===== src/rtl/vga_timing.sv =====
// VGA raster timing generator: column/line counters with registered sync,
// visible-area, frame-start and frame-count outputs, all advanced by pix_en.
module vga_timing #(
   parameter int H_VISIBLE = 640,
   parameter int H_FRONT   = 16,
   parameter int H_SYNC    = 96,
   parameter int H_BACK    = 48,
   parameter int V_VISIBLE = 480,
   parameter int V_FRONT   = 10,
   parameter int V_SYNC    = 2,
   parameter int V_BACK    = 33
) (
   input  logic       clk,
   input  logic       rst_n,
   input  logic       pix_en,
   output logic [9:0] colPos,
   output logic [9:0] rowPos,
   output logic       hsync,
   output logic       vsync,
   output logic       visible,
   output logic       frame_start,
   output logic [7:0] frame_count
);

   localparam int H_TOTAL = H_VISIBLE + H_FRONT + H_SYNC + H_BACK;
   localparam int V_TOTAL = V_VISIBLE + V_FRONT + V_SYNC + V_BACK;

   localparam logic [9:0] H_LAST = 10'(H_TOTAL - 1);
   localparam logic [9:0] V_LAST = 10'(V_TOTAL - 1);
   localparam logic [9:0] H_VIS  = 10'(H_VISIBLE);
   localparam logic [9:0] V_VIS  = 10'(V_VISIBLE);
   localparam logic [9:0] HS_BEG = 10'(H_VISIBLE + H_FRONT);
   localparam logic [9:0] HS_END = 10'(H_VISIBLE + H_FRONT + H_SYNC - 1);
   localparam logic [9:0] VS_BEG = 10'(V_VISIBLE + V_FRONT);
   localparam logic [9:0] VS_END = 10'(V_VISIBLE + V_FRONT + V_SYNC - 1);

   logic       col_wrap;
   logic       row_wrap;
   logic       frame_wrap;
   logic [9:0] col_nxt;
   logic [9:0] row_nxt;

   // Next counter position; the decoded outputs are derived from it so they
   // land in the same register stage as the counters (zero skew).
   always_comb begin
      col_wrap   = (colPos == H_LAST);
      row_wrap   = (rowPos == V_LAST);
      frame_wrap = col_wrap && row_wrap;
      col_nxt    = col_wrap ? '0 : colPos + 10'd1;
      row_nxt    = rowPos;
      if (col_wrap)
         row_nxt = row_wrap ? '0 : rowPos + 10'd1;
   end

   // Counters and registered timing outputs; frame_start is a single-clock pulse.
   always_ff @(posedge clk or negedge rst_n) begin
      if (!rst_n) begin
         colPos      <= '0;
         rowPos      <= '0;
         hsync       <= 1'b1;
         vsync       <= 1'b1;
         visible     <= 1'b0;
         frame_start <= 1'b0;
         frame_count <= '0;
      end else begin
         frame_start <= pix_en && frame_wrap;
         if (pix_en) begin
            colPos  <= col_nxt;
            rowPos  <= row_nxt;
            hsync   <= !((col_nxt >= HS_BEG) && (col_nxt <= HS_END));
            vsync   <= !((row_nxt >= VS_BEG) && (row_nxt <= VS_END));
            visible <= (col_nxt < H_VIS) && (row_nxt < V_VIS);
            if (frame_wrap)
               frame_count <= frame_count + 8'd1;
         end
      end
   end

endmodule


===== config.mk =====
export PLATFORM = asap7
export DESIGN_NAME = vga_timing
export DESIGN_NICKNAME = d
export VERILOG_FILES = /design/src/rtl/vga_timing.sv
export SDC_FILE = /design/constraint.sdc
export NUM_CORES = 1
export LEC_CHECK = 0
export BUFFER_PORTS_ARGS = -buffer_cell BUFx2_ASAP7_75t_R
export CAP_MARGIN = 30
export CORE_AREA = 1 1 10.1 8.5
export CORNER = BC
export CTS_CLUSTER_DIAMETER = 10
export DETAILED_ROUTE_END_ITERATION = 10
export DIE_AREA = 0 0 11.1 9.5
export GPL_ROUTABILITY_DRIVEN = 1
export SLEW_MARGIN = 20
export SYNTH_ARGS = -nofsm -noshare
export SYNTH_HDL_FRONTEND = slang
export SYNTH_SLANG_ARGS = --single-unit

===== constraint.sdc =====
# times in ps, capacitances in fF
create_clock -name clk -period 255 [get_ports clk]
set_input_delay 12.75 -clock clk [delete_from_list [all_inputs] [get_ports clk]]
set_output_delay 12.75 -clock clk [all_outputs]
set_load 1 [all_outputs]

===== asap7_excerpts/config.mk =====
# Excerpt of asap7/config.mk
# A value set with ?= is a default, which the design's own settings replace.
export DONT_USE_CELLS          = *x1p*_ASAP7* *xp*_ASAP7*
export DONT_USE_CELLS          += SDF* ICG*
export IO_PLACER_H             ?= M4
export IO_PLACER_V             ?= M5
export PLACE_DENSITY ?= 0.60
export MIN_ROUTING_LAYER       ?= M2
export MIN_CLK_ROUTING_LAYER   ?= M4
export MAX_ROUTING_LAYER       ?= M7

===== asap7_excerpts/tech.lef =====
# Excerpt of asap7/lef/asap7_tech_1x_201209.lef
LAYER M2
  TYPE ROUTING ;
  DIRECTION HORIZONTAL ;
  WIDTH 0.018 ;
  PITCH 0.045 0.036 ;
END M2
LAYER M3
  TYPE ROUTING ;
  DIRECTION VERTICAL ;
  PITCH 0.036 ;
  WIDTH 0.018 ;
END M3
LAYER M4
  TYPE ROUTING ;
  DIRECTION HORIZONTAL ;
  PITCH 0.048 ;
  WIDTH 0.024 ;
END M4
LAYER M5
  TYPE ROUTING ;
  DIRECTION VERTICAL ;
  PITCH 0.048 ;
  WIDTH 0.024 ;
END M5
LAYER M6
  TYPE ROUTING ;
  DIRECTION HORIZONTAL ;
  PITCH 0.064 ;
  WIDTH 0.032 ;
END M6
LAYER M7
  TYPE ROUTING ;
  DIRECTION VERTICAL ;
  PITCH 0.064 ;
  WIDTH 0.032 ;
  TYPE ROUTING ;
  DIRECTION VERTICAL ;
END M7
# Excerpt of asap7/lef/asap7sc7p5t_28_R_1x_220121a.lef
SITE asap7sc7p5t
  CLASS CORE ;
  SIZE 0.054 BY 0.270 ;
END asap7sc7p5t

===== asap7_excerpts/setRC.tcl =====
# Excerpt of asap7/setRC.tcl
# Resistance in kohm and capacitance in fF, per um of wire. Final timing uses extracted values instead.
set_layer_rc -layer M2 -resistance 4.62311E-02 -capacitance 1.84542E-01
set_layer_rc -layer M3 -resistance 3.63251E-02 -capacitance 1.53955E-01
set_layer_rc -layer M4 -resistance 2.03083E-02 -capacitance 1.89434E-01
set_layer_rc -layer M5 -resistance 1.93005E-02 -capacitance 1.71593E-01
set_layer_rc -layer M6 -resistance 1.18619E-02 -capacitance 1.76146E-01
set_layer_rc -layer M7 -resistance 1.25311E-02 -capacitance 1.47030E-01
set_wire_rc -signal -resistance 3.23151E-02 -capacitance 1.73323E-01
set_wire_rc -clock -resistance 5.13971E-02 -capacitance 1.44549E-01

===== asap7_excerpts/cells.lib =====
/* Excerpt of the cell library that the flow read, with its values unchanged. It holds, for a
   selection of cell families, the type with the most total area after synthesis of the first run.
   Some cells of the worst setup path after layout of the first run are included. Some of that
   path's arcs have their delay table, with only the index points near the path's slews and loads.
   Further tables are examples, with their first few index points only. All files have the units and
   conditions of the first. Other cells, attributes and tables are omitted. */
/* asap7/lib/NLDM/asap7sc7p5t_INVBUF_RVT_FF_nldm_220122.lib.gz */
library (asap7sc7p5t_INVBUF_RVT_FF_nldm_211120) {
  delay_model : table_lookup;
  capacitive_load_unit (1,ff);
  leakage_power_unit : "1pW";
  time_unit : "1ps";
  voltage_unit : "1V";
  nom_temperature : 0;
  nom_voltage : 0.77;
  operating_conditions (PVT_0P77V_0C) {
    process : 1;
    temperature : 0;
    voltage : 0.77;
  }
  cell (INVx1_ASAP7_75t_R) {
    area : 0.04374;
    leakage_power () {
      value : 32.6162;
    }
    pin (Y) {
      direction : output;
      function : "!A";
      max_capacitance : 46.08;
    }
    pin (A) {
      direction : input;
      capacitance : 0.683716;
    }
  }
}
/* asap7/lib/NLDM/asap7sc7p5t_OA_RVT_FF_nldm_211120.lib.gz */
library (asap7sc7p5t_OA_RVT_FF_nldm_211120) {
  cell (OAI21x1_ASAP7_75t_R) {
    area : 0.11664;
    leakage_power () {
      value : 91.5746;
    }
    pin (Y) {
      direction : output;
      function : "(!A1 * !A2) + (!B)";
      max_capacitance : 46.08;
    }
    pin (A1) {
      direction : input;
      capacitance : 1.23921;
    }
    pin (A2) {
      direction : input;
      capacitance : 1.07892;
    }
    pin (B) {
      direction : input;
      capacitance : 1.37889;
    }
  }
}
/* asap7/lib/NLDM/asap7sc7p5t_SIMPLE_RVT_FF_nldm_211120.lib.gz */
library (asap7sc7p5t_SIMPLE_RVT_FF_nldm_250407) {
  lu_table_template (delay_template_7x7) {
    variable_1 : input_net_transition;
    variable_2 : total_output_net_capacitance;
  }
  cell (OR2x6_ASAP7_75t_R) {
    area : 0.17496;
    pin (Y) {
      direction : output;
      function : "(A) + (B)";
      max_capacitance : 184.32;
      timing () {
        related_pin : "B";
        timing_sense : positive_unate;
        timing_type : combinational;
        cell_fall (delay_template_7x7) {
          index_1 ("10, 20, 40");
          index_2 ("2.88, 5.76");
          values ( \
            "19.5842, 21.6025", \
            "21.9088, 23.9224", \
            "25.7401, 27.8116" \
          );
        }
      }
    }
    pin (A) {
      direction : input;
      capacitance : 1.11296;
    }
    pin (B) {
      direction : input;
      capacitance : 1.10821;
    }
  }
  cell (OR3x2_ASAP7_75t_R) {
    area : 0.10206;
    pin (Y) {
      direction : output;
      function : "(A) + (B) + (C)";
      max_capacitance : 92.16;
      timing () {
        related_pin : "C";
        timing_sense : positive_unate;
        timing_type : combinational;
        cell_fall (delay_template_7x7) {
          index_1 ("10, 20, 40");
          index_2 ("2.88, 5.76");
          values ( \
            "28.2422, 32.9567", \
            "29.9376, 34.6591", \
            "32.9546, 37.7433" \
          );
        }
      }
    }
    pin (A) {
      direction : input;
      capacitance : 0.654571;
    }
    pin (B) {
      direction : input;
      capacitance : 0.613134;
    }
    pin (C) {
      direction : input;
      capacitance : 0.643408;
    }
  }
  cell (OR4x1_ASAP7_75t_R) {
    area : 0.10206;
    cell_leakage_power : 68.2901;
    leakage_power () {
      value : 68.2901;
    }
    pin (Y) {
      direction : output;
      function : "(A) + (B) + (C) + (D)";
      max_capacitance : 46.08;
    }
    pin (A) {
      direction : input;
      capacitance : 0.65693;
    }
    pin (B) {
      direction : input;
      capacitance : 0.613645;
    }
    pin (C) {
      direction : input;
      capacitance : 0.612334;
    }
    pin (D) {
      direction : input;
      capacitance : 0.630443;
    }
  }
  cell (OR5x1_ASAP7_75t_R) {
    area : 0.11664;
    pin (Y) {
      direction : output;
      function : "(A) + (B) + (C) + (D) + (E)";
      max_capacitance : 46.08;
      timing () {
        related_pin : "D";
        timing_sense : positive_unate;
        timing_type : combinational;
        cell_fall (delay_template_7x7) {
          index_1 ("5, 10, 20, 40, 80");
          index_2 ("2.88, 5.76");
          values ( \
            "39.3472, 47.8413", \
            "40.2692, 48.7728", \
            "41.9195, 50.4247", \
            "44.7668, 53.2798", \
            "48.8743, 57.6098" \
          );
        }
      }
    }
    pin (A) {
      direction : input;
      capacitance : 0.56734;
    }
    pin (B) {
      direction : input;
      capacitance : 0.522478;
    }
    pin (C) {
      direction : input;
      capacitance : 0.520474;
    }
    pin (D) {
      direction : input;
      capacitance : 0.52088;
    }
    pin (E) {
      direction : input;
      capacitance : 0.561649;
    }
  }
  cell (XNOR2x1_ASAP7_75t_R) {
    area : 0.17496;
    pin (Y) {
      direction : output;
      function : "(A * B) + (!A * !B)";
      max_capacitance : 46.08;
      timing () {
        related_pin : "B";
        timing_sense : non_unate;
        timing_type : combinational;
        cell_rise (delay_template_7x7) {
          index_1 ("5, 10, 20");
          index_2 ("0.72, 1.44");
          values ( \
            "7.48955, 9.42992", \
            "8.69749, 10.626", \
            "10.4827, 12.7339" \
          );
        }
      }
    }
    pin (A) {
      direction : input;
      capacitance : 1.68122;
    }
    pin (B) {
      direction : input;
      capacitance : 1.69924;
    }
  }
  cell (XNOR2x2_ASAP7_75t_R) {
    area : 0.16038;
    cell_leakage_power : 154.365;
    leakage_power () {
      value : 154.365;
    }
    pin (Y) {
      direction : output;
      function : "(A * B) + (!A * !B)";
      max_capacitance : 92.16;
    }
    pin (A) {
      direction : input;
      capacitance : 1.08224;
    }
    pin (B) {
      direction : input;
      capacitance : 1.01434;
    }
  }
}
/* asap7/lib/NLDM/asap7sc7p5t_SEQ_RVT_FF_nldm_220123.lib */
library (asap7sc7p5t_SEQ_RVT_FF_nldm_220123) {
  lu_table_template (delay_template_7x7) {
    variable_1 : input_net_transition;
    variable_2 : total_output_net_capacitance;
  }
  power_lut_template (passive_power_template_7x1) {
    variable_1 : input_transition_time;
  }
  cell (DFFASRHQNx1_ASAP7_75t_R) {
    area : 0.37908;
    leakage_power () {
      value : 190.671;
    }
    pin (QN) {
      direction : output;
      function : "IQN";
      max_capacitance : 46.08;
      timing () {
        related_pin : "CLK";
        timing_sense : non_unate;
        timing_type : rising_edge;
        cell_fall (delay_template_7x7) {
          index_1 ("20, 40");
          index_2 ("2.88, 5.76");
          values ( \
            "51.0991, 60.73", \
            "55.2367, 64.8754" \
          );
        }
      }
    }
    pin (CLK) {
      direction : input;
      capacitance : 0.503152;
      internal_power () {
        when : "(!D * !RESETN * !SETN * !QN)";
        rise_power (passive_power_template_7x1) {
          index_1 ("5, 10, 20");
          values ( \
            "0.3345, 0.32966, 0.324972" \
          );
        }
      }
    }
    pin (D) {
      direction : input;
      capacitance : 0.623429;
    }
    pin (RESETN) {
      direction : input;
      capacitance : 0.802909;
    }
    pin (SETN) {
      direction : input;
      capacitance : 1.16446;
    }
    ff (IQN,IQNN) {
      clear : "!SETN";
      clocked_on : "CLK";
      next_state : "!D";
      preset : "!RESETN";
    }
  }
}

# Yosys cells after proc, flatten, opt, wreduce, memory -nomap -nowiden
# Index checks and enable logic that the tools add are counted.
[op_classes] n_addsub=3 order_cmp=6 eq_ne=2 muxes=3 n_reduce_logical=8
[op_table] cell="10-bit two-way mux" n=3
[op_table] cell="10-bit by 1-bit adder with 10-bit output, second input constant" n=2
[op_table] cell="10-bit equality test, second input constant" n=2
[op_table] cell="10-bit >= comparator, second input constant" n=1
[op_table] cell="10-bit by 9-bit >= comparator with 1-bit output, second input constant" n=1
[op_table] cell="10-bit <= comparator, second input constant" n=1
[op_table] cell="10-bit by 9-bit <= comparator with 1-bit output, second input constant" n=1
[op_table] cell="10-bit < comparator, second input constant" n=1
[op_table] cell="10-bit by 9-bit < comparator with 1-bit output, second input constant" n=1
[op_table] cell="8-bit by 1-bit adder with 8-bit output, second input constant" n=1
[op_table] cell="1-bit logical AND" n=5
[op_table] cell="1-bit logical NOT" n=2
[op_table] cell="2-bit AND reduction" n=1
[totals] reg_bits=32 input_bits=3 output_inout_bits=32 word_cells=29

# Longest topological paths before layout
# Gate-level depths: netlist of the first run.
[logic_depth] depth_word=6 ltp_mapped=7 ltp_nobuf=6

# Worst setup path before layout of the first run
# Ideal clock, no wire load.
[synth_timing] path_type="reg2reg" from="register colPos[4]" to="register visible" setup_ps=15.3 arrival_time_ps=236.5 t_required_ps=239.7 slack_ps=3.2 path_stages_with_launch=8 n_path_buf=1 period_less_slack_ps=251.8 path_cell_list="DFFASRHQNx1 OR5x1 BUFx6f OR3x1 OR3x1 OA211x2 OR4x1 OAI21x1"
[synth_via] elab_chain_cells=4 word_cells_on_any_way=7 classes_between="add/sub (1); order compare (2); eq/ne (1); mux (2); reduce/logical (1)"
[synth_rtl] item="from (decl)" line_no="16" text="output logic [9:0] colPos,"
[synth_rtl] item="from (signal assigned)" line_no="68" text="colPos <= col_nxt;"
[synth_rtl] item="10-bit by 1-bit adder with 10-bit output / 10-bit equality test (equally long branches)" line_no="49, 46"
[synth_rtl] item="10-bit two-way mux, on equally long branches" line_no="49, 51"
[synth_rtl] item="10-bit < comparator / 10-bit by 9-bit < comparator with 1-bit output (equally long branches)" line_no="72" text="visible <= (col_nxt < H_VIS) && (row_nxt < V_VIS);"
[synth_rtl] item="1-bit logical AND *" line_no="72"
[synth_rtl] item="to (signal assigned)" line_no="72"
[synth_rtl] item="to (decl)" line_no="20" text="output logic visible,"
# Mark *: on every way between the ends. The rest lies on a longest branch, timed or not.
# A chain may end at the register's enable or synchronous reset.

# Worst setup path after layout of the first run
[layout_timing] from="register colPos[2]" to="register frame_count[7]"
[layout_via] elab_chain_cells=3
[layout_rtl] item="10-bit equality test" line_no="46" text="col_wrap = (colPos == H_LAST);"
[layout_rtl] item="1-bit logical AND" line_no="48" text="frame_wrap = col_wrap && row_wrap;"
[layout_rtl] item="2-bit AND reduction (no source line)"
[layout_rtl] item="to (signal assigned)" line_no="74" text="frame_count <= frame_count + 8'd1;"
[layout_rtl] item="to (decl)" line_no="22" text="output logic [7:0] frame_count"
# Every way passes these cells.

# Use of the excerpt's cells after synthesis of the first run
[synth_cell_usage] cell_type="DFFASRHQNx1" n=32 area_um2=12.131
[synth_cell_usage] cell_type="XNOR2x2" n=15 area_um2=2.406
[synth_cell_usage] cell_type="INVx1" n=35 area_um2=1.531
[synth_cell_usage] cell_type="OR4x1" n=14 area_um2=1.429
[synth_cell_usage] cell_type="OAI21x1" n=8 area_um2=0.933
[synth_cell_usage] cell_type="OR5x1" n=5 area_um2=0.583
[synth_cell_usage] cell_type="OR2x6" n=1 area_um2=0.175
[synth_cell_usage] cell_type="XNOR2x1" n=1 area_um2=0.175
[synth_cell_usage] cell_type="OR3x2" n=1 area_um2=0.102
[synth_cell_usage] cell_type="other types (16)" n=76 area_um2=7.071
[synth_cell_usage] cell_type="all cells" n=188 area_um2=26.536

# Slew, load and delay along the final worst setup path of the first run
# Extracted parasitics: loads include the wires, and delays are computed at the effective capacitance, not at the whole load.
[layout_path_start] path_type="reg2reg" launch_clk_at_ps=36.5
[layout_path_arcs] cell_type="DFFASRHQNx1" pins="CLK->QN" edge_in_out="rise->fall" wire_delay_in_ps=0.0 input_transition_ps=21.6 output_load_fF=2.95 cell_delay_ps=51.6 out_arrival_ps=88.1
[layout_path_arcs] cell_type="OR5x1" pins="D->Y" edge_in_out="fall->fall" wire_delay_in_ps=0.3 input_transition_ps=27.6 output_load_fF=4.54 cell_delay_ps=47.6 out_arrival_ps=135.9
[layout_path_arcs] cell_type="OR2x6" pins="B->Y" edge_in_out="fall->fall" wire_delay_in_ps=0.7 input_transition_ps=32.6 output_load_fF=2.75 cell_delay_ps=24.2 out_arrival_ps=160.8
[layout_path_arcs] cell_type="OR5x1" pins="D->Y" edge_in_out="fall->fall" wire_delay_in_ps=0.1 input_transition_ps=8.2 output_load_fF=2.94 cell_delay_ps=40.0 out_arrival_ps=201.0
[layout_path_arcs] cell_type="OR3x2" pins="C->Y" edge_in_out="fall->fall" wire_delay_in_ps=0.3 input_transition_ps=23.6 output_load_fF=3.45 cell_delay_ps=31.3 out_arrival_ps=232.6
[layout_path_arcs] cell_type="OR3x1" pins="C->Y" edge_in_out="fall->fall" wire_delay_in_ps=0.2 input_transition_ps=15.8 output_load_fF=2.38 cell_delay_ps=26.9 out_arrival_ps=259.6
[layout_path_arcs] cell_type="XNOR2x1" pins="B->Y" edge_in_out="fall->rise" wire_delay_in_ps=0.2 input_transition_ps=17.5 output_load_fF=0.70 cell_delay_ps=10.0 out_arrival_ps=269.7
[layout_capture] arrival_time_ps=269.8 t_required_ps=277.8 slack_ps=8.0

==> impl_metrics.env, run 1 <==
export IMPL_fmax_ghz=4.05
export IMPL_fp_dieW_um=11.1
export IMPL_worst_setup_path_type="reg -> reg"
export IMPL_period_share_pct=96.8
export IMPL_final_cells=324
export IMPL_hold_class="in -> async"
export IMPL_clk_path_buf_depth=2
export IMPL_multi_input_area_um2=12.3
export IMPL_n_antenna_cell=0
export IMPL_power_density_nw_per_um2=20800
export IMPL_cts_tree="done"
export IMPL_grt_start_max_net_pins=33
export IMPL_die_area_um2=105
export IMPL_crit_buf_inv=0
export IMPL_vias_per_cell=5.90
export IMPL_initial_core_util_pct=40.1
export IMPL_drtIter0Drc=34
export IMPL_ff2ff_path_depth=6
export IMPL_area_growth_pct=25.9
export IMPL_ant_nets=0
export IMPL_reg2reg_from="colPos[2]$_DFFE_PN0P_"
export IMPL_vias=1912
export IMPL_r2r_end="frame_count[7]$_DFFE_PN0P_"
export IMPL_hold_slack_ps=0.212
export IMPL_cp_max_fo=5
export IMPL_grt_usage_pct=6.11
export IMPL_grt_ovfl_total=0
export IMPL_drv_slew=0
export IMPL_drt_first_pass_iters=2
export IMPL_final_core_util_pct=50.5
export IMPL_rows=27
export IMPL_fin_crit_ps=247
export IMPL_clk_pin_slew_worst_paths_ps=22
export IMPL_slowest_delay_ps=52
export IMPL_portBuffers=34
export IMPL_required_ps=278
export IMPL_arrival_ps=270
export IMPL_fin_worst_skew_ps=4.05
export IMPL_rsz0062_at_grt="false"
export IMPL_crit_path_frequent_cell="OR5x1"
export IMPL_peakVddDrop_mv=4.75
export IMPL_clock_latency_ps=38
export IMPL_drv_cap=0
export IMPL_die_h_um=9.50
export IMPL_relSlewSlack_pct=64.3
export IMPL_setup_viol=0
export IMPL_clock_sinks=32
export IMPL_cts_inserted_buffers=5
export IMPL_drc=0
export IMPL_status="complete, no violations"
export IMPL_nNetsFinal=272
export IMPL_wl_per_cell_um=1.57
export IMPL_regArea_um2=12.1
export IMPL_yosysSeqAreaShare_pct=45.7
export IMPL_cts_root_buf="BUFx2"
export IMPL_ys_seq_elements=32
export IMPL_cts_max_level=2
export IMPL_cpLargestDelayFamily="simple AND/OR/NAND/NOR gates"
export IMPL_grt_first_pass_wirelength_um=811
export IMPL_crit_chain="OR5x1, OR2x6, OR5x1, OR3x2, OR3x1, XNOR2x1"
export IMPL_worstMarginPinSlew_ps=114
export IMPL_core_area_um2=66.1
export IMPL_fin_setup_tns_ps=0
export IMPL_dp_hpwl_um=389
export IMPL_crit_slowest_cell="DFFASRHQNx1"
export IMPL_startpoint_type="flop"
export IMPL_p_leak_uw=0.0174
export IMPL_gp_congestion=0.544
export IMPL_ys_types=25
export IMPL_grt_pass1_vias=1754
export IMPL_synth_avg_cell_area_um2=0.141
export IMPL_yosysWarnings=1
export IMPL_wl_um=509
export IMPL_reg2reg_slack_ps=8
export IMPL_io_pins=35
export IMPL_syn_inst=188
export IMPL_netlist_area_um2=26.5
export IMPL_layout_drive_gt1_share_pct=36.7
export IMPL_fillers=385
export IMPL_crit_path_end_kind="flop"
export IMPL_dp_cells=314
export IMPL_hold_viol=0
export IMPL_cts_resized=0
==> sequential cells by signal, summed over array words and instances (netlist names) <==
| signal | cells |
|---|---|
| frame_start | 1 |
| vsync | 1 |
| colPos | 10 |
| frame_count | 8 |
| hsync | 1 |
| rowPos | 10 |
| visible | 1 |
==> final cells by class <==
type / instances / area share (%)
Sequential cell: 32 / 36.3
Tie cell: 32 / 4.19
Inverter: 35 / 4.58
Tap cell: 54 / 4.71
Multi-Input combinational cell: 114 / 36.9
Timing Repair Buffer: 49 / 11.3
Clock buffer: 8 / 2.05
==> metal layers <==
layer / wire, um / GRT usage, %
M6: 0 / 0
M4: 48 / 2.67
M5: 16 / 2.09
M3: 229 / 11.2
M7: 0 / 0
M2: 215 / 14.0
==> cells in the mapped netlist <==
cell / number / area [um2]
NOR2x1: 8 / 0.700
OAI21x1: 8 / 0.933
XNOR2x2: 15 / 2.41
NAND2x1: 4 / 0.350
BUFx6f: 1 / 0.146
DFFASRHQNx1: 32 / 12.1
OR3x1: 13 / 1.14
AND2x2: 6 / 0.525
AOI21x1: 3 / 0.350
NOR3x1: 1 / 0.160
OR4x1: 14 / 1.43
TIEHIx1: 1 / 0.0437
OR3x2: 1 / 0.102
OA211x2: 3 / 0.350
OA22x2: 1 / 0.146
OA21x2: 7 / 0.714
INVx1: 35 / 1.53
AND3x1: 5 / 0.437
NAND3x1: 1 / 0.160
OR2x2: 8 / 0.700
BUFx2: 5 / 0.365
AO21x1: 9 / 0.787
XNOR2x1: 1 / 0.175
OR2x6: 1 / 0.175
OR5x1: 5 / 0.583
==> worst reg2reg max path: cells and delay by family, from the launching register on <==
kind	cells	stage delay, ps
and+or+nand+nor	5	172
DFF	1	52
xor gates and xnor gates	1	10
==> stage by stage <==
step / total power [uW] / setup WS [ps] / cell area, um2
floorplan: 485 / 3.23 / 27.9
global placement: 584 / 15.7 / 32.6
detailed placement: 585 / 12.8 / 32.6
CTS: 700 / 8.31 / 33.4
global route: 721 / 3.67 / 33.4
finish: 695 / 8.05 / 33.4
==> where the power goes <==
group | total, uW | internal, uW | leakage, uW | switching [uW]
Combinational | 311 | 167 | 0.0132 | 144
Sequential | 267 | 225 | 0.00374 | 42.4
Clock | 117 | 53.9 | 0.000457 | 62.9
==> cells by family (layout without fill, tap and decap cells) <==
group / count (synthesis) / count (layout) / synth area share, %
DFF: 32 / 32 / 45.7
buffers and inverters: 41 / 92 / 7.69
AOI/OAI and AO/OA: 31 / 31 / 12.4
xor gates and xnor gates: 16 / 16 / 9.73
other: 1 / 32 / 0.165
and+or+nand+nor: 67 / 67 / 24.3
==> worst max path at each step <==
| stage | start | cells after the start | slack, ps | endpoint |
|---|---|---|---|---|
| floorplan | colPos[4]$_DFFE_PN0P_ | 7 | 3 | visible$_DFFE_PN0P_ |
| global placement | colPos[2]$_DFFE_PN0P_ | 6 | 16 | frame_count[7]$_DFFE_PN0P_ |
| detailed placement | colPos[2]$_DFFE_PN0P_ | 6 | 13 | frame_count[7]$_DFFE_PN0P_ |
| CTS | colPos[2]$_DFFE_PN0P_ | 6 | 8 | frame_count[7]$_DFFE_PN0P_ |
| global route | colPos[2]$_DFFE_PN0P_ | 6 | 4 | frame_count[7]$_DFFE_PN0P_ |
| finish | colPos[2]$_DFFE_PN0P_ | 6 | 8 | frame_count[7]$_DFFE_PN0P_ |
==> what timing repair did <==
item                                   in CTS  in global routing
hold buffers                                2                  0
setup buffers                               0                  0
endpoints found under the hold margin      32                  0
setup endpoints to repair                   0                  0
==> placed cells by master (no fill, tap or decap) <==
cell type | Yosys | routed
AND2x2 | 6 | 6
OR2x6 | 1 | 1
OA21x2 | 7 | 7
XNOR2x2 | 15 | 15
BUFx3 | 0 | 13
NOR3x1 | 1 | 1
OR2x2 | 8 | 8
TIEHIx1 | 1 | 32
NAND3x1 | 1 | 1
OR5x1 | 5 | 5
OR3x1 | 13 | 13
NAND2x1 | 4 | 4
OAI21x1 | 8 | 8
OR3x2 | 1 | 1
NOR2x1 | 8 | 8
INVx1 | 35 | 35
AOI21x1 | 3 | 3
BUFx8 | 0 | 1
AND3x1 | 5 | 5
OR4x1 | 14 | 14
DFFASRHQNx1 | 32 | 32
XNOR2x1 | 1 | 1
AO21x1 | 9 | 9
OA22x2 | 1 | 1
BUFx2 | 5 | 43
OA211x2 | 3 | 3
No activity file was read; power rests on OpenSTA's default activity.
==> run 2: changes to the inputs <==
--- a/config.mk
+++ b/config.mk
@@ -13,6 +13,7 @@
 export DETAILED_ROUTE_END_ITERATION = 10
 export DIE_AREA = 0 0 11.1 9.5
 export GPL_ROUTABILITY_DRIVEN = 1
+export RECOVER_POWER = 50
 export SLEW_MARGIN = 20
 export SYNTH_ARGS = -nofsm -noshare
 export SYNTH_HDL_FRONTEND = slang
==> impl_metrics.env, run 2 (same netlist as run 1, synthesis figures left out) <==
export IMPL_arrival_ps=270
export IMPL_cts_resized=0
export IMPL_crit_path_end_kind="flop"
export IMPL_switching_share_pct=36.0
export IMPL_die_h_um=9.50
export IMPL_dp_slack_ps=12.8
export IMPL_final_cell_mix="BUFx2, INVx1, DFFASRHQNx1, TIEHIx1, XNOR2x2"
export IMPL_fmax_ghz=4.05
export IMPL_power_frac_comb_pct=44.7
export IMPL_grt_start_max_net_pins=33
export IMPL_rows=27
export IMPL_top_regs="colPos x10, rowPos x10, frame_count x8"
export IMPL_clock_sinks=32
export IMPL_drv_cap=0
export IMPL_grt_ovfl_total=0
export IMPL_core_area_um2=66.1
export IMPL_hold_class="in -> async"
export IMPL_status="complete, no violations"
export IMPL_dr_wl_m3_um=228
export IMPL_fin_worst_skew_ps=4.06
export IMPL_worstMarginPinSlew_ps=114
export IMPL_drc=0
export IMPL_seqPwrFrac_pct=38.5
export IMPL_ant_nets=0
export IMPL_p_switching_uw=249
export IMPL_portBuffers=34
export IMPL_hold_viol=0
export IMPL_rsz0062_at_grt="false"
export IMPL_clockPowerShare_pct=16.8
export IMPL_cp_max_fo=5
export IMPL_drtIter0Drc=34
export IMPL_worst_setup_path_type="reg -> reg"
export IMPL_vias=1910
export IMPL_fillers=387
export IMPL_clock_latency_ps=38
export IMPL_fp_dieW_um=11.1
export IMPL_drv_slew=0
export IMPL_io_pins=35
export IMPL_nNetsFinal=272
export IMPL_relSlewSlack_pct=64.3
export IMPL_routedLengthm2_um=214
export IMPL_period_share_pct=96.9
export IMPL_area_growth_pct=25.8
export IMPL_die_area_um2=105
export IMPL_p_leak_uw=0.0173
export IMPL_n_antenna_cell=0
export IMPL_setup_slack_ps=7.96
export IMPL_routed_wl_m4_um=49
export IMPL_startpoint_type="flop"
export IMPL_postCtsHoldBufs=2
export IMPL_dp_cells=314
export IMPL_fin_crit_ps=247
export IMPL_regArea_um2=12.1
export IMPL_final_cells=324
export IMPL_multi_input_area_um2=12.3
export IMPL_peakVddDrop_mv=4.76
export IMPL_dp_hpwl_um=389
export IMPL_grt_first_pass_wirelength_um=811
export IMPL_drt_first_pass_iters=2
export IMPL_clk_pin_slew_worst_paths_ps=22
export IMPL_clk_path_buf_depth=2
export IMPL_cts_root_buf="BUFx2"
export IMPL_wl_um=509
export IMPL_gp_congestion=0.544
export IMPL_layout_drive_gt1_share_pct=36.7
export IMPL_fin_setup_tns_ps=0
export IMPL_cts_inserted_buffers=5
export IMPL_vias_per_cell=5.90
export IMPL_wl_per_cell_um=1.57
export IMPL_cts_max_level=2
export IMPL_final_common_cell="BUFx2"
export IMPL_grt_pass1_vias=1754
export IMPL_setup_viol=0
export IMPL_grt_usage_pct=6.11
export IMPL_p_int_uw=444
export IMPL_cts_tree="done"
export IMPL_required_ps=278
export IMPL_postCtsSetupBuffers=0
export IMPL_initial_core_util_pct=40.1
export IMPL_power_density_nw_per_um2=20800
-- run 2: power groups by stage --
stage / clock network [uW] / logic [uW] / registers (uW)
after global placement: 0 / 311 / 273
after detailed placement: 0 / 312 / 274
after global routing: 123 / 326 / 271
after floorplan: 0 / 205 / 279
final: 117 / 310 / 267
after CTS: 118 / 314 / 268
-- run 2: path summary, 6_finish.rpt --
check | start | end | slack, ps | depth (start not counted)
worst max-delay path | colPos[2]$_DFFE_PN0P_ | frame_count[7]$_DFFE_PN0P_ | 8 | 6
worst min-delay path | rst_n | rowPos[6]$_DFFE_PN0P_ | 0.2 | 2
worst max register to register | colPos[2]$_DFFE_PN0P_ | frame_count[7]$_DFFE_PN0P_ | 8 | 6
worst min register to register | visible$_DFFE_PN0P_ | visible$_DFFE_PN0P_ | 39 | 1
max in group asynchronous | rst_n | hsync$_DFFE_PN1P_ | 201 | 2
min in group clk | pix_en | rowPos[1]$_DFFE_PN0P_ | 7 | 3
-- run 2: critical path, cell delays in order, from the launching register on --
cell	delay [ps]
DFFASRHQNx1	51
OR5x1	48
OR2x6	24
OR5x1	40
OR3x2	31
OR3x1	27
XNOR2x1	10
-- run 2: routing by layer --
metal / GRT usage [%] / share of wire [%] / vias to the layer above
M7: 0 / 0 / -
M6: 0 / 0 / 0
M5: 2.09 / 3.1 / 0
M4: 2.67 / 9.6 / 19
M3: 11.2 / 45 / 108
M2: 14.0 / 42 / 1034
M1: - / - / 749
-- run 2: metrics by stage --
| step | cell area, um2 | total power (uW) | hold WS, ps | util, % |
|---|---|---|---|---|
| 2_1_floorplan | 27.9 | 485 | -13.0 | - |
| 3_3_place_gp | 32.6 | 584 | 34.7 | 49.3 |
| 3_5_place_dp | 32.6 | 585 | 35.6 | 49.3 |
| 4_1_cts | 33.4 | 700 | 4.67 | 50.5 |
| 5_1_grt | 33.4 | 720 | 2.47 | 50.5 |
| 6_report | 33.4 | 694 | 0.154 | 50.5 |
-- run 2: layout make-up --
cell class | count | share of cell area [%]
tie cells | 32 | 4.19
well taps | 54 | 4.72
repair buffers | 49 | 11.2
inverters | 35 | 4.59
flip-flops and latches | 32 | 36.3
multi-input cells | 114 | 36.9
clock buffers | 8 | 2.05
==> run 3: changes to the inputs <==
--- a/config.mk
+++ b/config.mk
@@ -14,6 +14,7 @@
 export DIE_AREA = 0 0 11.1 9.5
 export GPL_ROUTABILITY_DRIVEN = 1
 export RECOVER_POWER = 50
+export REMOVE_ABC_BUFFERS = 1
 export SLEW_MARGIN = 20
 export SYNTH_ARGS = -nofsm -noshare
 export SYNTH_HDL_FRONTEND = slang
==> impl_metrics.env, run 3 (same netlist as run 1, synthesis figures left out) <==
export IMPL_crit_path_end_kind="flop"
export IMPL_worst_setup_path_type="reg -> reg"
export IMPL_drv_slew=0
export IMPL_die_h_um=9.50
export IMPL_rsz0062_at_grt="false"
export IMPL_top_regs="colPos x10, rowPos x10, frame_count x8"
export IMPL_p_switching_uw=250
export IMPL_n_antenna_cell=0
export IMPL_grt_first_pass_wirelength_um=827
export IMPL_period_share_pct=93.7
export IMPL_layout_drive_gt1_share_pct=36.9
export IMPL_hold_class="in -> async"
export IMPL_power_frac_comb_pct=45.5
export IMPL_clock_sinks=32
export IMPL_required_ps=278
export IMPL_p_leak_uw=0.0175
export IMPL_io_pins=35
export IMPL_startpoint_type="flop"
export IMPL_worstMarginPinSlew_ps=109
export IMPL_cts_max_level=2
export IMPL_p_int_uw=456
export IMPL_rows=27
export IMPL_status="complete, no violations"
export IMPL_clock_latency_ps=36
export IMPL_cts_resized=0
export IMPL_fin_setup_tns_ps=0
export IMPL_core_area_um2=66.1
export IMPL_wl_um=507
export IMPL_area_growth_pct=26.4
export IMPL_postCtsSetupBuffers=0
export IMPL_seqPwrFrac_pct=37.6
export IMPL_power_density_nw_per_um2=21000
export IMPL_arrival_ps=262
export IMPL_clk_path_buf_depth=2
export IMPL_setup_slack_ps=16.1
export IMPL_die_area_um2=105
export IMPL_gp_congestion=0.539
export IMPL_switching_share_pct=35.4
export IMPL_hold_slack_ps=2.29
export IMPL_grt_pass1_vias=1805
export IMPL_fp_dieW_um=11.1
export IMPL_cts_inserted_buffers=5
export IMPL_peakVddDrop_mv=3.91
export IMPL_drtIter0Drc=47
export IMPL_regArea_um2=12.1
export IMPL_ff2ff_path_depth=6
export IMPL_fillers=379
export IMPL_vias=1955
export IMPL_cp_max_fo=5
export IMPL_nNetsFinal=274
export IMPL_hold_viol=0
export IMPL_grt_usage_pct=6.18
export IMPL_clockPowerShare_pct=16.9
export IMPL_dp_slack_ps=19.2
export IMPL_cts_root_buf="BUFx2"
export IMPL_grt_ovfl_total=0
export IMPL_relSlewSlack_pct=65.9
export IMPL_postCtsHoldBufs=2
export IMPL_ant_nets=0
export IMPL_drv_cap=0
export IMPL_dp_hpwl_um=395
export IMPL_multi_input_area_um2=12.3
export IMPL_initial_core_util_pct=40.1
export IMPL_final_core_util_pct=50.7
export IMPL_final_cell_mix="BUFx2, INVx1, DFFASRHQNx1, TIEHIx1, XNOR2x2"
export IMPL_fin_crit_ps=239
export IMPL_fmax_ghz=4.19
export IMPL_cts_tree="done"
export IMPL_portBuffers=34
export IMPL_final_common_cell="BUFx2"
export IMPL_drc=0
export IMPL_fin_worst_skew_ps=3.04
export IMPL_drt_first_pass_iters=3
export IMPL_wl_per_cell_um=1.56
export IMPL_vias_per_cell=6.02
export IMPL_setup_viol=0
export IMPL_clk_pin_slew_worst_paths_ps=22
export IMPL_grt_start_max_net_pins=33
==> run 3: cell type report <==
| cell class | instances | area share [%] |
|---|---|---|
| timing repair buffer | 51 | 11.7 |
| tap | 54 | 4.70 |
| sequential | 32 | 36.2 |
| multi-input combinational | 114 | 36.7 |
| tie | 32 | 4.17 |
| clock buffer | 7 | 2.00 |
| inverter | 35 | 4.57 |
==> run 3: final timing paths <==
kind | start | slack, ps | endpoint
worst min-delay path | rst_n | 2 | colPos[6]$_DFFE_PN0P_
worst min register to register | visible$_DFFE_PN0P_ | 38 | visible$_DFFE_PN0P_
worst max-delay path | colPos[4]$_DFFE_PN0P_ | 16 | frame_count[7]$_DFFE_PN0P_
worst max register to register | colPos[4]$_DFFE_PN0P_ | 16 | frame_count[7]$_DFFE_PN0P_
max in group asynchronous | rst_n | 203 | vsync$_DFFE_PN1P_
min in group clk | pix_en | 12 | visible$_DFFE_PN0P_
==> run 3: metal layers <==
layer	up-vias	global-route usage (%)	wire (um)
M5	0	1.72	16
M1	752	-	-
M3	111	11.6	232
M4	22	2.48	45
M2	1070	14.4	212
M6	0	0	0
M7	-	0	0
==> run 3: power groups by stage <==
stage | logic [uW] | clock network, uW | registers [uW]
2_1_floorplan | 187 | 0 | 288
3_3_place_gp | 324 | 0 | 270
3_5_place_dp | 324 | 0 | 271
4_1_cts | 325 | 120 | 265
5_1_grt | 339 | 125 | 268
6_report | 321 | 119 | 265
==> run 3: worst max-delay path: stages, from the launching register on <==
cell	delay, ps
DFFASRHQNx1	45
OR5x1	47
OR2x6	24
OR5x1	40
OR3x2	31
OR3x1	27
XNOR2x1	10
==> run 3: stage by stage <==
stage / instance area, um2 / total power (uW) / cells
6_report: 33.5 / 705 / 325
5_1_grt: 33.5 / 732 / 325
4_1_cts: 33.6 / 711 / 325
3_5_place_dp: 32.7 / 595 / 316
3_3_place_gp: 32.7 / 594 / 316
2_1_floorplan: 27.4 / 475 / 213
